`src/rtl/i2c_master_burst.sv`:
```
// I2C master running one addressed read or write burst of 0..2^LEN_W-1 bytes.
// Define I2C_CLK_STRETCH_EN to let a slave stretch SCL; otherwise scl_in is ignored.
module i2c_master_burst #(
    parameter int CLK_DIV = 4,
    parameter int LEN_W   = 4
) (
    input  logic             clk,
    input  logic             rst_n,
    input  logic             start,
    input  logic [6:0]       slave_address,
    input  logic             rw,
    input  logic [LEN_W-1:0] byte_count,
    input  logic [7:0]       tx_data,
    input  logic             tx_valid,
    output logic             tx_ready,
    output logic [7:0]       rx_data,
    output logic             rx_valid,
    output logic             busy,
    output logic             done,
    output logic             nack_err,
    input  logic             sda_in,
    input  logic             scl_in,
    output logic             sda_out,
    output logic             scl_out
);

    typedef enum logic [3:0] {
        IDLE, START, ADDR, ADDR_ACK, WRITE, WRITE_ACK, READ, READ_ACK, STOP
    } state_t;

    localparam logic [7:0]       DIV_MAX = 8'(CLK_DIV - 1);
    localparam logic [LEN_W-1:0] ONE     = LEN_W'(1);

    state_t           state_q;
    logic [7:0]       div_q, div_d;
    logic [1:0]       qtr_q;
    logic [2:0]       bit_q;
    logic [7:0]       sh_q;
    logic [LEN_W-1:0] rem_q;
    logic             rw_q, samp_q;
    logic             sda_q, scl_q, tx_ready_q, rx_valid_q, busy_q, done_q, nack_q;
    logic [7:0]       rx_data_q;
    logic             stretch, freeze, tick, data_bit;

`ifdef I2C_CLK_STRETCH_EN
    // After releasing SCL, hold the quarter timer until the line is really high.
    assign stretch = (qtr_q == 2'd2) && (state_q != IDLE) && (state_q != START) && !scl_in;
`else
    logic unused_scl_in;
    assign unused_scl_in = scl_in;
    assign stretch       = 1'b0;
`endif

    // A write byte waiting for tx_valid stalls the bus with SCL low.
    assign freeze   = stretch || (tx_ready_q && !tx_valid);
    assign tick     = (state_q != IDLE) && !freeze && (div_q == DIV_MAX);
    assign data_bit = (state_q == ADDR) || (state_q == WRITE) || (state_q == READ);

    always_comb begin
        div_d = div_q;
        if (state_q == IDLE)  div_d = 8'd0;
        else if (freeze)      div_d = div_q;
        else if (tick)        div_d = 8'd0;
        else                  div_d = div_q + 8'd1;
    end

    always_ff @(posedge clk or negedge rst_n) begin
        if (!rst_n) begin
            state_q    <= IDLE;
            div_q      <= 8'd0;
            qtr_q      <= 2'd0;
            bit_q      <= 3'd0;
            sh_q       <= 8'd0;
            rem_q      <= '0;
            rw_q       <= 1'b0;
            samp_q     <= 1'b0;
            sda_q      <= 1'b1;
            scl_q      <= 1'b1;
            tx_ready_q <= 1'b0;
            rx_data_q  <= 8'h00;
            rx_valid_q <= 1'b0;
            busy_q     <= 1'b0;
            done_q     <= 1'b0;
            nack_q     <= 1'b0;
        end else begin
            div_q      <= div_d;
            rx_valid_q <= 1'b0;
            done_q     <= 1'b0;
            if (state_q == WRITE && tx_ready_q && tx_valid) begin
                tx_ready_q <= 1'b0;
                sh_q       <= tx_data;
                sda_q      <= tx_data[7];
            end
            case (state_q)
                IDLE: begin
                    if (start) begin
                        state_q <= START;
                        sh_q    <= {slave_address, rw};
                        rw_q    <= rw;
                        rem_q   <= byte_count;
                        nack_q  <= 1'b0;
                        qtr_q   <= 2'd0;
                        bit_q   <= 3'd0;
                        sda_q   <= 1'b0;
                        busy_q  <= 1'b1;
                    end
                end
                START: begin
                    if (tick) begin
                        if (qtr_q == 2'd1) begin
                            state_q <= ADDR;
                            qtr_q   <= 2'd0;
                            scl_q   <= 1'b0;
                            sda_q   <= sh_q[7];
                        end else begin
                            qtr_q <= qtr_q + 2'd1;
                        end
                    end
                end
                STOP: begin
                    if (tick) begin
                        qtr_q <= qtr_q + 2'd1;
                        case (qtr_q)
                            2'd1: scl_q <= 1'b1;
                            2'd2: sda_q <= 1'b1;
                            2'd3: begin
                                state_q <= IDLE;
                                done_q  <= 1'b1;
                                busy_q  <= 1'b0;
                            end
                            default: ;
                        endcase
                    end
                end
                default: begin
                    if (tick) begin
                        qtr_q <= qtr_q + 2'd1;
                        case (qtr_q)
                            2'd1: scl_q <= 1'b1;
                            2'd2: begin
                                samp_q <= sda_in;
                                if (state_q == READ) begin
                                    sh_q <= {sh_q[6:0], sda_in};
                                    if (bit_q == 3'd7) begin
                                        rx_data_q  <= {sh_q[6:0], sda_in};
                                        rx_valid_q <= 1'b1;
                                    end
                                end
                            end
                            2'd3: begin
                                scl_q <= 1'b0;
                                bit_q <= data_bit ? bit_q + 3'd1 : 3'd0;
                                case (state_q)
                                    ADDR, WRITE: begin
                                        if (bit_q == 3'd7) begin
                                            state_q <= (state_q == ADDR) ? ADDR_ACK : WRITE_ACK;
                                            sda_q   <= 1'b1;
                                        end else begin
                                            sh_q  <= {sh_q[6:0], 1'b0};
                                            sda_q <= sh_q[6];
                                        end
                                    end
                                    ADDR_ACK: begin
                                        if (samp_q || rem_q == '0) begin
                                            state_q <= STOP;
                                            sda_q   <= 1'b0;
                                            nack_q  <= samp_q;
                                        end else if (rw_q) begin
                                            state_q <= READ;
                                            sda_q   <= 1'b1;
                                        end else begin
                                            state_q    <= WRITE;
                                            tx_ready_q <= 1'b1;
                                        end
                                    end
                                    WRITE_ACK: begin
                                        if (samp_q) begin
                                            state_q <= STOP;
                                            sda_q   <= 1'b0;
                                            nack_q  <= 1'b1;
                                        end else begin
                                            rem_q <= rem_q - ONE;
                                            if (rem_q == ONE) begin
                                                state_q <= STOP;
                                                sda_q   <= 1'b0;
                                            end else begin
                                                state_q    <= WRITE;
                                                tx_ready_q <= 1'b1;
                                            end
                                        end
                                    end
                                    READ: begin
                                        // Master NACKs the final byte so the slave lets go of SDA.
                                        if (bit_q == 3'd7) begin
                                            state_q <= READ_ACK;
                                            sda_q   <= (rem_q == ONE);
                                        end
                                    end
                                    READ_ACK: begin
                                        rem_q <= rem_q - ONE;
                                        if (rem_q == ONE) begin
                                            state_q <= STOP;
                                            sda_q   <= 1'b0;
                                        end else begin
                                            state_q <= READ;
                                            sda_q   <= 1'b1;
                                        end
                                    end
                                    default: ;
                                endcase
                            end
                            default: ;
                        endcase
                    end
                end
            endcase
        end
    end

    assign tx_ready = tx_ready_q;
    assign rx_data  = rx_data_q;
    assign rx_valid = rx_valid_q;
    assign busy     = busy_q;
    assign done     = done_q;
    assign nack_err = nack_q;
    assign sda_out  = sda_q;
    assign scl_out  = scl_q;

endmodule
```
`config.mk`:
```
export PLATFORM = ihp-sg13g2
export DESIGN_NAME = i2c_master_burst
export DESIGN_NICKNAME = d
export VERILOG_FILES = /design/src/rtl/i2c_master_burst.sv
export SDC_FILE = /design/constraint.sdc
export NUM_CORES = 1
export LEC_CHECK = 0
export BUFFER_PORTS_ARGS = -buffer_cell sg13g2_buf_1
export CELL_PAD_IN_SITES_DETAIL_PLACEMENT = 2
export CELL_PAD_IN_SITES_GLOBAL_PLACEMENT = 2
export CORE_ASPECT_RATIO = 1.1
export CORE_MARGIN = 22
export CORE_UTILIZATION = 42
export CTS_BUF_LIST = sg13g2_buf_2
export CTS_CLUSTER_DIAMETER = 60
export DETAILED_ROUTE_END_ITERATION = 10
export PLACE_DENSITY = 0.85
export SLEW_MARGIN = 10
export SYNTH_ARGS = -nofsm -noshare
export SYNTH_HDL_FRONTEND = slang
export SYNTH_SLANG_ARGS = --single-unit
```
`constraint.sdc`:
```
create_clock -name clk -period 2.2 [get_ports clk]
set_clock_uncertainty 0.05 [all_clocks]
set_input_delay 0.11 -clock clk [delete_from_list [all_inputs] [get_ports clk]]
set_output_delay 0.11 -clock clk [all_outputs]
set_load 0.05 [all_outputs]
```
==> results of run 1 <==
==> per-stage QoR <==
step	util	setup slack, ns	cells
floorplan	-	0.836	322
detailed placement	0.451	0.436	370
CTS	0.471	0.420	390
global placement	0.451	0.495	370
global route	0.474	0.255	392
finish	0.474	0.366	392
==> cell type report <==
cell class                      count  share of cell area
Inverter                           10             0.00968
Sequential cell                    46               0.401
Multi-Input combinational cell    247               0.454
Clock inverter                      2             0.00194
Clock buffer                        9              0.0145
Timing Repair Buffer               78               0.119
==> kinds of logic (layout without fill, tap and decap cells) <==
| logic type | after synthesis | count (layout) | synth area share |
|---|---|---|---|
| multiplexers | 21 | 21 | 0.0748 |
| flip-flops | 46 | 46 | 0.442 |
| XOR/XNOR | 6 | 6 | 0.0171 |
| AND/OR/NAND/NOR | 148 | 148 | 0.269 |
| AO/OA/AOI/OAI | 72 | 72 | 0.140 |
| buffers and inverters | 29 | 99 | 0.0563 |
==> worst max-delay path, stage by stage, from the launching register on <==
cell and delay (ns):
dfrbpq_1 0.27, buf_2 0.14, nor2b_1 0.22, and4_1 0.38, buf_1 0.23, mux2_1 0.23
a22oi_1 0.11, nand3_1 0.09
==> layout by cell type (no fill, tap or decap), types with 3 or more instances in the layout <==
cell type and n:
nor3_1 17, nor2_2 5, o21ai_1 38, nand2_1 17, nor4_1 3, nand4_1 9
and2_1 11, nor2b_1 6, dlygate4sd3_1 11, nor3_2 3, a21oi_1 13, xor2_1 4
dfrbpq_1 46, a21o_1 5, a221oi_1 3, mux2_1 21, or2_1 4, nand3b_1 4
a22oi_1 12, nand3_1 26, nand2b_1 8, inv_1 12, nor2_1 26, buf_2 10
buf_1 66
==> power breakdown <==
part | switching [mW] | internal [mW] | total, mW
clock | 0.186 | 0.0840 | 0.270
sequential | 0.128 | 1.38 | 1.51
combinational | 0.724 | 0.403 | 1.13
total | 1.04 | 1.87 | 2.91
==> registers in the layout (all words and copies together) (netlist names), 2 cells and up <==
name	count
sh_q	8
rx_data	8
div_q	8
rem_q	4
qtr_q	2
bit_q	3
state_q	4
==> worst paths after layout <==
kind / slack (ns) / to / depth (start not counted)
setup / recovery: 0.37 / sh_q[4]$_DFF_PN0_ / 7
min in group asynchronous: 0.08 / rem_q[1]$_DFFE_PN0P_ / 1
setup reg to reg: 0.37 / sh_q[4]$_DFF_PN0_ / 7
hold reg to reg: 0.26 / busy$_DFFE_PN0P_ / 2
max in group asynchronous: 1.45 / scl_out$_DFFE_PN1P_ / 3
hold / removal: 0.03 / sh_q[1]$_DFF_PN0_ / 3
==> per-layer routing <==
layer	global-route usage	vias up	routed length, µm
Metal4	0.00210	3	777
Metal5	0	-	42
Metal3	0.104	83	5180
Metal1	-	1324	-
Metal2	0.204	1271	6830
==> reports/metrics.cfg, run 1 <==
[timing]
max_freq_ghz=0.545
slew-limit-headroom=0.836
rsz0062_at_grt=no
final-max-slew-violation-count=0
hold_slack_ns=0.0287
fanout_violations=0
min_period_ns=1.83
finalSetupViolCount=0
tns_ns=0
fin_crit_sh=0.834
worstMarginPinSlew_ns=0.412
hold_viol=0

[place]
gp_congestion=0.475
dpl.hpwl_um=9800
port_buffers=39
dpl_cell_area_um2=5350

[worst_hold_path]
worst_hold_path_type=in -> reg
worstHoldStart=slave_address[0]

[yosys]
syn_area_um2=5090
synth_area_leaders=dfrbpq_1, mux2_1, o21ai_1
ys_ff_latch=46
yosys_warnings=1
synth_most_common_cell=dfrbpq_1
syn_area_per_cell_um2=15.8
synth.distinct_cells=34
syn-num-nets=348
ys_seq_area_frac=0.442
synth_cells=322
yosys-top-cells-count=dfrbpq_1, o21ai_1, nand3_1, nor2_1, mux2_1
synth_ff_type=dfrbpq_1
synth_top_area_cell=dfrbpq_1
synth_top_area_frac=0.442

[drt]
vias=2681
drc_errors=0
routed_via_density=6.84
wl_um=12800
detail-route-antenna-nets=0
routedWlPerCell_um=32.7
drt_iter0_drc=155
firstDrtPassIters=4

[cts]
clk_pin_slew_ns=0.07
cts.root.buffer_cell=buf_2
cts_made_buffers=9
clk_latency_ns=0.27
cts_setup_buffers=0
clk_path_buf_depth=2
htreeDepth=3
cts_resized=0
holdBufCountCts=9
cts_tree=built
cts_sinks=46

[die]
io_pins=41
die_w_um=149
core_um2=11900
die_h_um=160
nWellTaps=0
die-area_um2=23800
num_rows=30
start_util=0.429

[grt]
overflow=0
grt_pass1_vias=2855
grt_pass1_wl_um=19900
grt_usage=0.0749
antenna_found_initial=0
grt_max_degree=9

[cells_and_area]
stdcell_area_um2=5620
final.fill_count=801
ff_latch_area_um2=2250
areaGrowthSynthToFinish_pct=10.4
nNetsFinal=418
diodes=0
drive_above_1_share=0.0587
multiInputGateArea_um2=2550

[flow_run]
drv_cap=0

[worst_setup_path]
required_ns=2.30
start_kind=flop
cp-startpoint=state_q[1]$_DFFE_PN0P_
critPathMaxFanout=8
crit_type=reg -> reg
worst_setup_path_end_kind=flop
crit_arrival_ns=1.93
worstReg2RegStart=state_q[1]$_DFFE_PN0P_

[pwr]
peakVddDrop_mv=4.75
leakagePower_nw=399
power_density_nw_per_um2=517
finalPower_mw=2.91

[status]
outcome=completed

No activity file was read; power rests on OpenSTA's default activity.
==> run 2: changes to the inputs <==
--- a/config.mk
+++ b/config.mk
@@ -10,11 +10,11 @@
 export CELL_PAD_IN_SITES_GLOBAL_PLACEMENT = 2
 export CORE_ASPECT_RATIO = 1.1
 export CORE_MARGIN = 22
-export CORE_UTILIZATION = 42
+export CORE_UTILIZATION = 35
 export CTS_BUF_LIST = sg13g2_buf_2
 export CTS_CLUSTER_DIAMETER = 60
 export DETAILED_ROUTE_END_ITERATION = 10
-export PLACE_DENSITY = 0.85
+export PLACE_DENSITY = 0.75
 export SLEW_MARGIN = 10
 export SYNTH_ARGS = -nofsm -noshare
 export SYNTH_HDL_FRONTEND = slang
==> constraint.sdc (replaced) <==
create_clock -name clk -period 1.5 [get_ports clk]
set_clock_uncertainty 0.05 [all_clocks]
set_input_delay 0.075 -clock clk [delete_from_list [all_inputs] [get_ports clk]]
set_output_delay 0.075 -clock clk [all_outputs]
set_load 0.05 [all_outputs]
==> run 2 against run 1 <==
Worst setup slack lost 0.31 ns. Non-clock buffer count is 34 higher. Combinational power increased by 59%. Wire length shrank 0.21%. Highest routed layer unchanged. Global-route usage down 0.92 points. Clock power is 45% higher. Die area rose by 14%. Cell area up 6.3%.
==> reports/metrics.cfg, run 2 (synthesized netlist as in run 1, its figures left out) <==
[cells_and_area]
drive_above_1_share=0.115  ; +0.0564
nNetsFinal=452  ; +8.1%
final_cell_mix=buf_1, dfrbpq_1, o21ai_1
diodes=0  ; unchanged
ff_latch_area_um2=2260  ; +0.32%
multiInputGateArea_um2=2570  ; +0.71%
mostFrequentLayoutCell=buf_1
final.fill_count=994  ; +24%
areaGrowthSynthToFinish_pct=17.3

[drt]
routed_via_density=6.44  ; -5.8%
firstDrtPassIters=4  ; unchanged
drt_iter0_drc=143  ; -7.7%
wl_um=12800  ; -0.21%
vias=2744  ; +2.3%
detail-route-antenna-nets=0  ; unchanged
routedWlPerCell_um=30.1  ; -8.2%
drc_errors=0  ; unchanged

[worst_setup_path]
worst_setup_path_end_kind=flop
required_ns=1.57  ; -0.73 ns
critPathMaxFanout=6  ; -2
crit_type=reg -> reg
crit_family=simple AND/OR/NAND/NOR gates
crit_arrival_ns=1.51  ; -0.42 ns
crit_chain=nor4_2 > and4_1 > buf_4 > nand4_1 > nor4_1 > o21ai_1 > a221oi_1
crit_slowest_cell=dfrbpq_1
path_buf_inv=1  ; -1
start_kind=flop
critPathMaxStageDelay_ns=0.20  ; -0.18 ns

[pwr]
seqPwrFrac=0.501  ; -0.018
power_density_nw_per_um2=734  ; +42%
switching_share=0.353  ; -0.00374
switching_power_mw=1.55  ; +49%
pwr-share-clk=0.089  ; -0.004
p_int_mw=2.84  ; +52%
combPwrFrac=0.410  ; +0.022
peakVddDrop_mv=6.45  ; +36%
leakagePower_nw=533  ; +33%

[cts]
cts.root.buffer_cell=buf_2
cts_sinks=46  ; unchanged
cts_tree=built
htreeDepth=3  ; unchanged
clk_pin_slew_ns=0.08  ; about the same
clk_path_buf_depth=2  ; unchanged
cts_made_buffers=9  ; unchanged
clk_latency_ns=0.27  ; about the same

[grt]
grt_max_degree=9  ; unchanged
grt_pass1_wl_um=20300  ; +2.4%
grt_usage=0.0657  ; -0.00917
antenna_found_initial=0  ; unchanged
grt_pass1_vias=2981  ; +4.4%
overflow=0  ; unchanged

[flow_run]
drv_cap=0  ; unchanged

[timing]
max_freq_ghz=0.695  ; +27%
slew-limit-headroom=0.900  ; +0.0648
rsz0062_at_grt=yes
final-max-slew-violation-count=0  ; unchanged
finalSetupViolCount=0  ; unchanged
setup_ws_ns=0.0603  ; -0.306 ns
hold_slack_ns=0.0309  ; +0.00225 ns
fanout_violations=0  ; unchanged
fin_crit_sh=0.960  ; +0.126
min_period_ns=1.44  ; -0.394 ns
worstMarginPinSlew_ns=0.250  ; -0.162 ns
hold_viol=0  ; unchanged

[place]
port_buffers=39  ; unchanged
post-place-ws_ns=0.0445  ; -0.391 ns
gp_congestion=0.498  ; +4.8%
dpl.hpwl_um=9960  ; +1.7%

[die]
num_rows=33  ; +10%
die_w_um=159  ; +6.7%
core_um2=14300  ; +21%
start_util=0.356  ; -0.0733
die_h_um=171  ; +6.9%
io_pins=41  ; unchanged
die-area_um2=27100  ; +14%
nWellTaps=0  ; unchanged

[status]
outcome=completed

[worst_hold_path]
worst_hold_path_type=in -> reg

[run 2: cell count changes in the layout (fill, tap and decap cells not counted), sizes merged]
cell	previous run	this run
dlygate4sd3	11	12
buf	76	109
[run 2: final cells by class]
type,count,area share
clock inverters,2,0.00182
flip-flops and latches,46,0.378
repair buffers,112,0.167
clock buffers,9,0.0137
multi-input cells,247,0.430
inverters,10,0.00911
[run 2: per-layer routing]
| metal | track usage | vias up | routed length, µm |
|---|---|---|---|
| Metal5 | 0 | - | 3 |
| Metal1 | - | 1395 | - |
| Metal2 | 0.181 | 1305 | 7320 |
| Metal4 | 0.000858 | 2 | 232 |
| Metal3 | 0.0933 | 42 | 5250 |
[run 2: final timing paths]
check	from	end	slack (ns)	cells past startpoint
worst max-delay path	div_q[2]$_DFFE_PN0P_	sda_out$_DFF_PN1_	0.06	7
worst min-delay path	byte_count[0]	rem_q[0]$_DFFE_PN0P_	0.03	4
worst max register to register	div_q[2]$_DFFE_PN0P_	sda_out$_DFF_PN1_	0.06	7
worst min register to register	qtr_q[0]$_DFFE_PN0P_	qtr_q[0]$_DFFE_PN0P_	0.25	2
max in group asynchronous	rst_n	div_q[7]$_DFFE_PN0P_	0.87	3
min in group asynchronous	rst_n	state_q[2]$_DFFE_PN0P_	0.10	1
[run 2: metrics by stage]
step	instance area (µm²)	std cells	power, mW	TNS, ns	util
5_1_grt	5980	426	4.66	-0.0232	0.418
6_report	5980	426	4.39	0	0.418
4_1_cts	5890	419	4.38	0	0.411
2_1_floorplan	5090	322	3.42	0	-
3_3_place_gp	5600	396	3.90	0	0.391
3_5_place_dp	5600	396	3.97	0	0.391
[run 2: power by group through the flow]
stage / clock [mW] / combinational (mW) / sequential (mW)
after CTS: 0.414 / 1.77 / 2.20
after floorplan: 0 / 1.25 / 2.17
final: 0.391 / 1.80 / 2.20
after global routing: 0.448 / 1.99 / 2.22
after global placement: 0 / 1.68 / 2.22
after detailed placement: 0 / 1.74 / 2.23
[run 2: worst reg2reg max path: cells and delay by family, from the launching register on]
family | cells | stage delay (ns)
and+or+nand+nor | 4 | 0.72
AOI/OAI and AO/OA | 2 | 0.20
buffers and inverters | 1 | 0.12
DFF | 1 | 0.20
[run 2: what timing repair did]
| item | in CTS | in global routing |
|---|---|---|
| setup buffers | 0 | 7 |
| setup endpoints to repair | 0 | 22 |
| endpoints found under the hold margin | 14 | 0 |
| gates resized for setup | 0 | 11 |
| hold buffers | 12 | 0 |
==> run 3: changes to the inputs <==
--- a/config.mk
+++ b/config.mk
@@ -5,16 +5,17 @@
 export SDC_FILE = /design/constraint.sdc
 export NUM_CORES = 1
 export LEC_CHECK = 0
+export ABC_AREA = 1
 export BUFFER_PORTS_ARGS = -buffer_cell sg13g2_buf_1
 export CELL_PAD_IN_SITES_DETAIL_PLACEMENT = 2
 export CELL_PAD_IN_SITES_GLOBAL_PLACEMENT = 2
 export CORE_ASPECT_RATIO = 1.1
 export CORE_MARGIN = 22
-export CORE_UTILIZATION = 35
+export CORE_UTILIZATION = 33
 export CTS_BUF_LIST = sg13g2_buf_2
 export CTS_CLUSTER_DIAMETER = 60
 export DETAILED_ROUTE_END_ITERATION = 10
-export PLACE_DENSITY = 0.75
+export PLACE_DENSITY = 0.76
 export SLEW_MARGIN = 10
 export SYNTH_ARGS = -nofsm -noshare
 export SYNTH_HDL_FRONTEND = slang
==> run 3 against run 2 <==
Combinational power barely moved. Global-route usage rose by 0.052 points. Critical path depth rose by 3. Critical path type unchanged. Critical endpoint is now rem_q[3]$_DFFE_PN0P_. Via count rose by 2.5%. Flip-flop and latch count did not move. Register-to-register slack improved by 0.07 ns.
==> reports/metrics.cfg, run 3 <==
[grt]
grt_usage=0.0662  ; +0.000518
overflow=0  ; unchanged
grtUsagemetal2=0.179  ; -0.00185
grt_pass1_vias=3097  ; +3.9%
grt_pass1_wl_um=20400  ; +0.29%
antenna_found_initial=0  ; unchanged
metal4_usage=0  ; -0.000858
grt.metal3_usage=0.0970  ; +0.00379
busiest_layer=Metal2
grt_max_degree=9  ; unchanged

[die]
die_w_um=161  ; +0.94%
die-area_um2=27600  ; +1.9%
num_rows=33  ; unchanged
core_um2=14500  ; +1.3%
nWellTaps=0  ; unchanged
start_util=0.340  ; -0.0158
io_pins=41  ; unchanged
die_h_um=172  ; +0.97%

[cells_and_area]
areaGrowthSynthToFinish_pct=19.2
drive_above_1_share=0.111  ; -0.00438
nNetsFinal=505  ; +12%
mostFrequentLayoutCell=nand2_1
diodes=0  ; unchanged
final.fill_count=1047  ; +5.3%
final_cell_mix=nand2_1, buf_1, inv_1
final_util=0.406  ; -0.0121
stdcell_count=479  ; +12%

[cts]
clk_latency_ns=0.28  ; about the same
cts.root.buffer_cell=buf_2
cts_made_buffers=9  ; unchanged
htreeDepth=3  ; unchanged
cts_tree=built
clk_pin_slew_ns=0.09  ; about the same
cts_sinks=46  ; unchanged
clk_path_buf_depth=2  ; unchanged

[timing]
finalSetupViolCount=0  ; unchanged
fin_crit_sh=0.914  ; -0.0463
setup_ws_ns=0.130  ; +0.0695 ns
worstMarginPinSlew_ns=0.242  ; -0.00718 ns
slew-limit-headroom=0.903  ; +0.00286
tns_ns=0  ; unchanged
hold_viol=0  ; unchanged
final-max-slew-violation-count=0  ; unchanged
fanout_violations=0  ; unchanged
min_period_ns=1.37  ; -0.0695 ns
hold_slack_ns=0.0343  ; +0.00335 ns
max_freq_ghz=0.730  ; +5.1%

[yosys]
syn_area_um2=4930  ; -3.2%
synth.distinct_cells=27  ; -21%
ys_ff_latch=46  ; unchanged
synth_cells=378  ; +17%
ys_seq_area_frac=0.457  ; +0.0148
yosys-top-cells-count=nand2_1, dfrbpq_1, inv_1, nor2_1, o21ai_1
syn-num-nets=404  ; +16%
synth_most_common_cell=nand2_1
yosys_warnings=1  ; unchanged
syn_area_per_cell_um2=13.0  ; -18%
synth_area_leaders=dfrbpq_1, nand2_1, o21ai_1
synth_top_area_frac=0.457  ; +0.0148
synth_top_area_cell=dfrbpq_1
synth_ff_type=dfrbpq_1

[place]
dpl.hpwl_um=9920  ; -0.46%
port_buffers=39  ; unchanged
gp_congestion=0.521  ; +4.7%
dp_cells=440  ; +11%
post-place-ws_ns=-0.0493  ; -0.0939 ns

[drt]
routedWlPerCell_um=26.7  ; -11%
wl_um=12800  ; -0.23%
drt_iter0_drc=99  ; -31%
firstDrtPassIters=4  ; unchanged
drc_errors=0  ; unchanged
routed_via_density=5.87  ; -8.9%
vias=2812  ; +2.5%
detail-route-antenna-nets=0  ; unchanged

[status]
outcome=completed

[worst_setup_path]
worst_setup_path_end_kind=flop
required_ns=1.61  ; +0.04 ns
regToRegEndpoint=rem_q[3]$_DFFE_PN0P_
crit_type=reg -> reg
start_kind=flop
worst_r2r_path_depth=10  ; +3
crit_arrival_ns=1.48  ; -0.03 ns
worstReg2RegStart=state_q[3]$_DFFE_PN0P_
critPathMaxFanout=8  ; +2
cp-startpoint=state_q[3]$_DFFE_PN0P_
r2r_slack_ns=0.13  ; +0.07 ns
endpoint=rem_q[3]$_DFFE_PN0P_

[pwr]
combPwrFrac=0.394  ; -0.016
seqPwrFrac=0.512  ; +0.011
power_density_nw_per_um2=772  ; +5.2%
peakVddDrop_mv=9.19  ; +42%
p_int_mw=2.89  ; +1.9%
switching_share=0.363  ; +0.00924
pwr-share-clk=0.094  ; +0.005
leakagePower_nw=545  ; +2.4%
switching_power_mw=1.65  ; +6.1%

[worst_hold_path]
worst_hold_path_type=in -> reg

[flow_run]
drv_cap=0  ; unchanged

==> run 3: changes by cell type in the layout (fill, tap and decap cells not counted), moves of 5 or more <==
cell / before / now
and2_1: 10 / 1
buf_1: 82 / 69
inv_1: 12 / 45
inv_2: 0 / 6
mux2_1: 21 / 1
nand2_1: 17 / 95
nand2_2: 2 / 8
nand3_1: 26 / 14
nand4_1: 9 / 1
nor2_1: 26 / 42
nor2_2: 5 / 11
o21ai_1: 38 / 43
==> run 3: metal layers <==
layer	routed length, µm	vias to the layer above
Metal5	0	-
Metal1	-	1447
Metal2	7100	1312
Metal3	5350	53
Metal4	323	0
==> run 3: area by class of cell <==
class                           count  area, µm²  area share
Multi-Input combinational cell    277       2360       0.402
Sequential cell                    46       2260       0.385
Timing Repair Buffer               95        873       0.149
Inverter                           50        288      0.0491
Clock buffer                        9       81.6      0.0139
Clock inverter                      2       10.9     0.00185
==> run 3: how the worst min path moves through the flow <==
stage	start	endpoint	slack, ns	depth (start not counted)
2_1_floorplan	rst_n	bit_q[0]$_DFFE_PN0P_	0.12	0
3_3_place_gp	rx_data[7]$_DFFE_PN0P_	rx_data[7]$_DFFE_PN0P_	0.23	2
3_5_place_dp	rx_data[2]$_DFFE_PN0P_	rx_data[2]$_DFFE_PN0P_	0.23	2
4_1_cts	tx_valid	div_q[0]$_DFFE_PN0P_	0.004	4
5_1_grt	tx_data[7]	sh_q[7]$_DFF_PN0_	0.01	5
6_report	tx_data[7]	sh_q[7]$_DFF_PN0_	0.03	5
==> run 3: power by group through the flow <==
stage / logic, mW / clock network, mW / registers [mW]
floorplan: 1.17 / 0 / 2.34
CTS: 1.76 / 0.446 / 2.32
global placement: 1.66 / 0 / 2.34
detailed placement: 1.72 / 0 / 2.35
global route: 2.03 / 0.493 / 2.35
finish: 1.79 / 0.425 / 2.32
==> run 3: critical path: stages, from the launching register on <==
cell	delay, ns
dfrbpq_2	0.25
nor2_2	0.07
inv_1	0.07
nor2_2	0.16
inv_2	0.06
buf_2	0.14
o21ai_1	0.06
nor2b_2	0.14
buf_1	0.13
nor2_1	0.05
a21oi_1	0.06
==> run 3: what timing repair did <==
action,in CTS,in global routing
resized for setup,0,11
pin swaps,0,3
gates cloned,0,0
hold buffers,15,1
hold endpoints to repair,15,1
endpoints found under the setup margin,7,28
setup buffers,2,11
==> run 3: cells by family after synthesis <==
logic type	Yosys count	share of synthesized area
compound gates	70	0.134
mux	1	0.00368
xor+xnor	1	0.00294
simple gates	205	0.334
flops	46	0.457
buf+inv	55	0.0685
==> run 3: through the flow <==
stage          cell area, µm²  power, mW
3_5_place_dp             5380       4.08
4_1_cts                  5730       4.52
3_3_place_gp             5380       4.00
2_1_floorplan            4930       3.51
6_report                 5880       4.54
5_1_grt                  5880       4.88
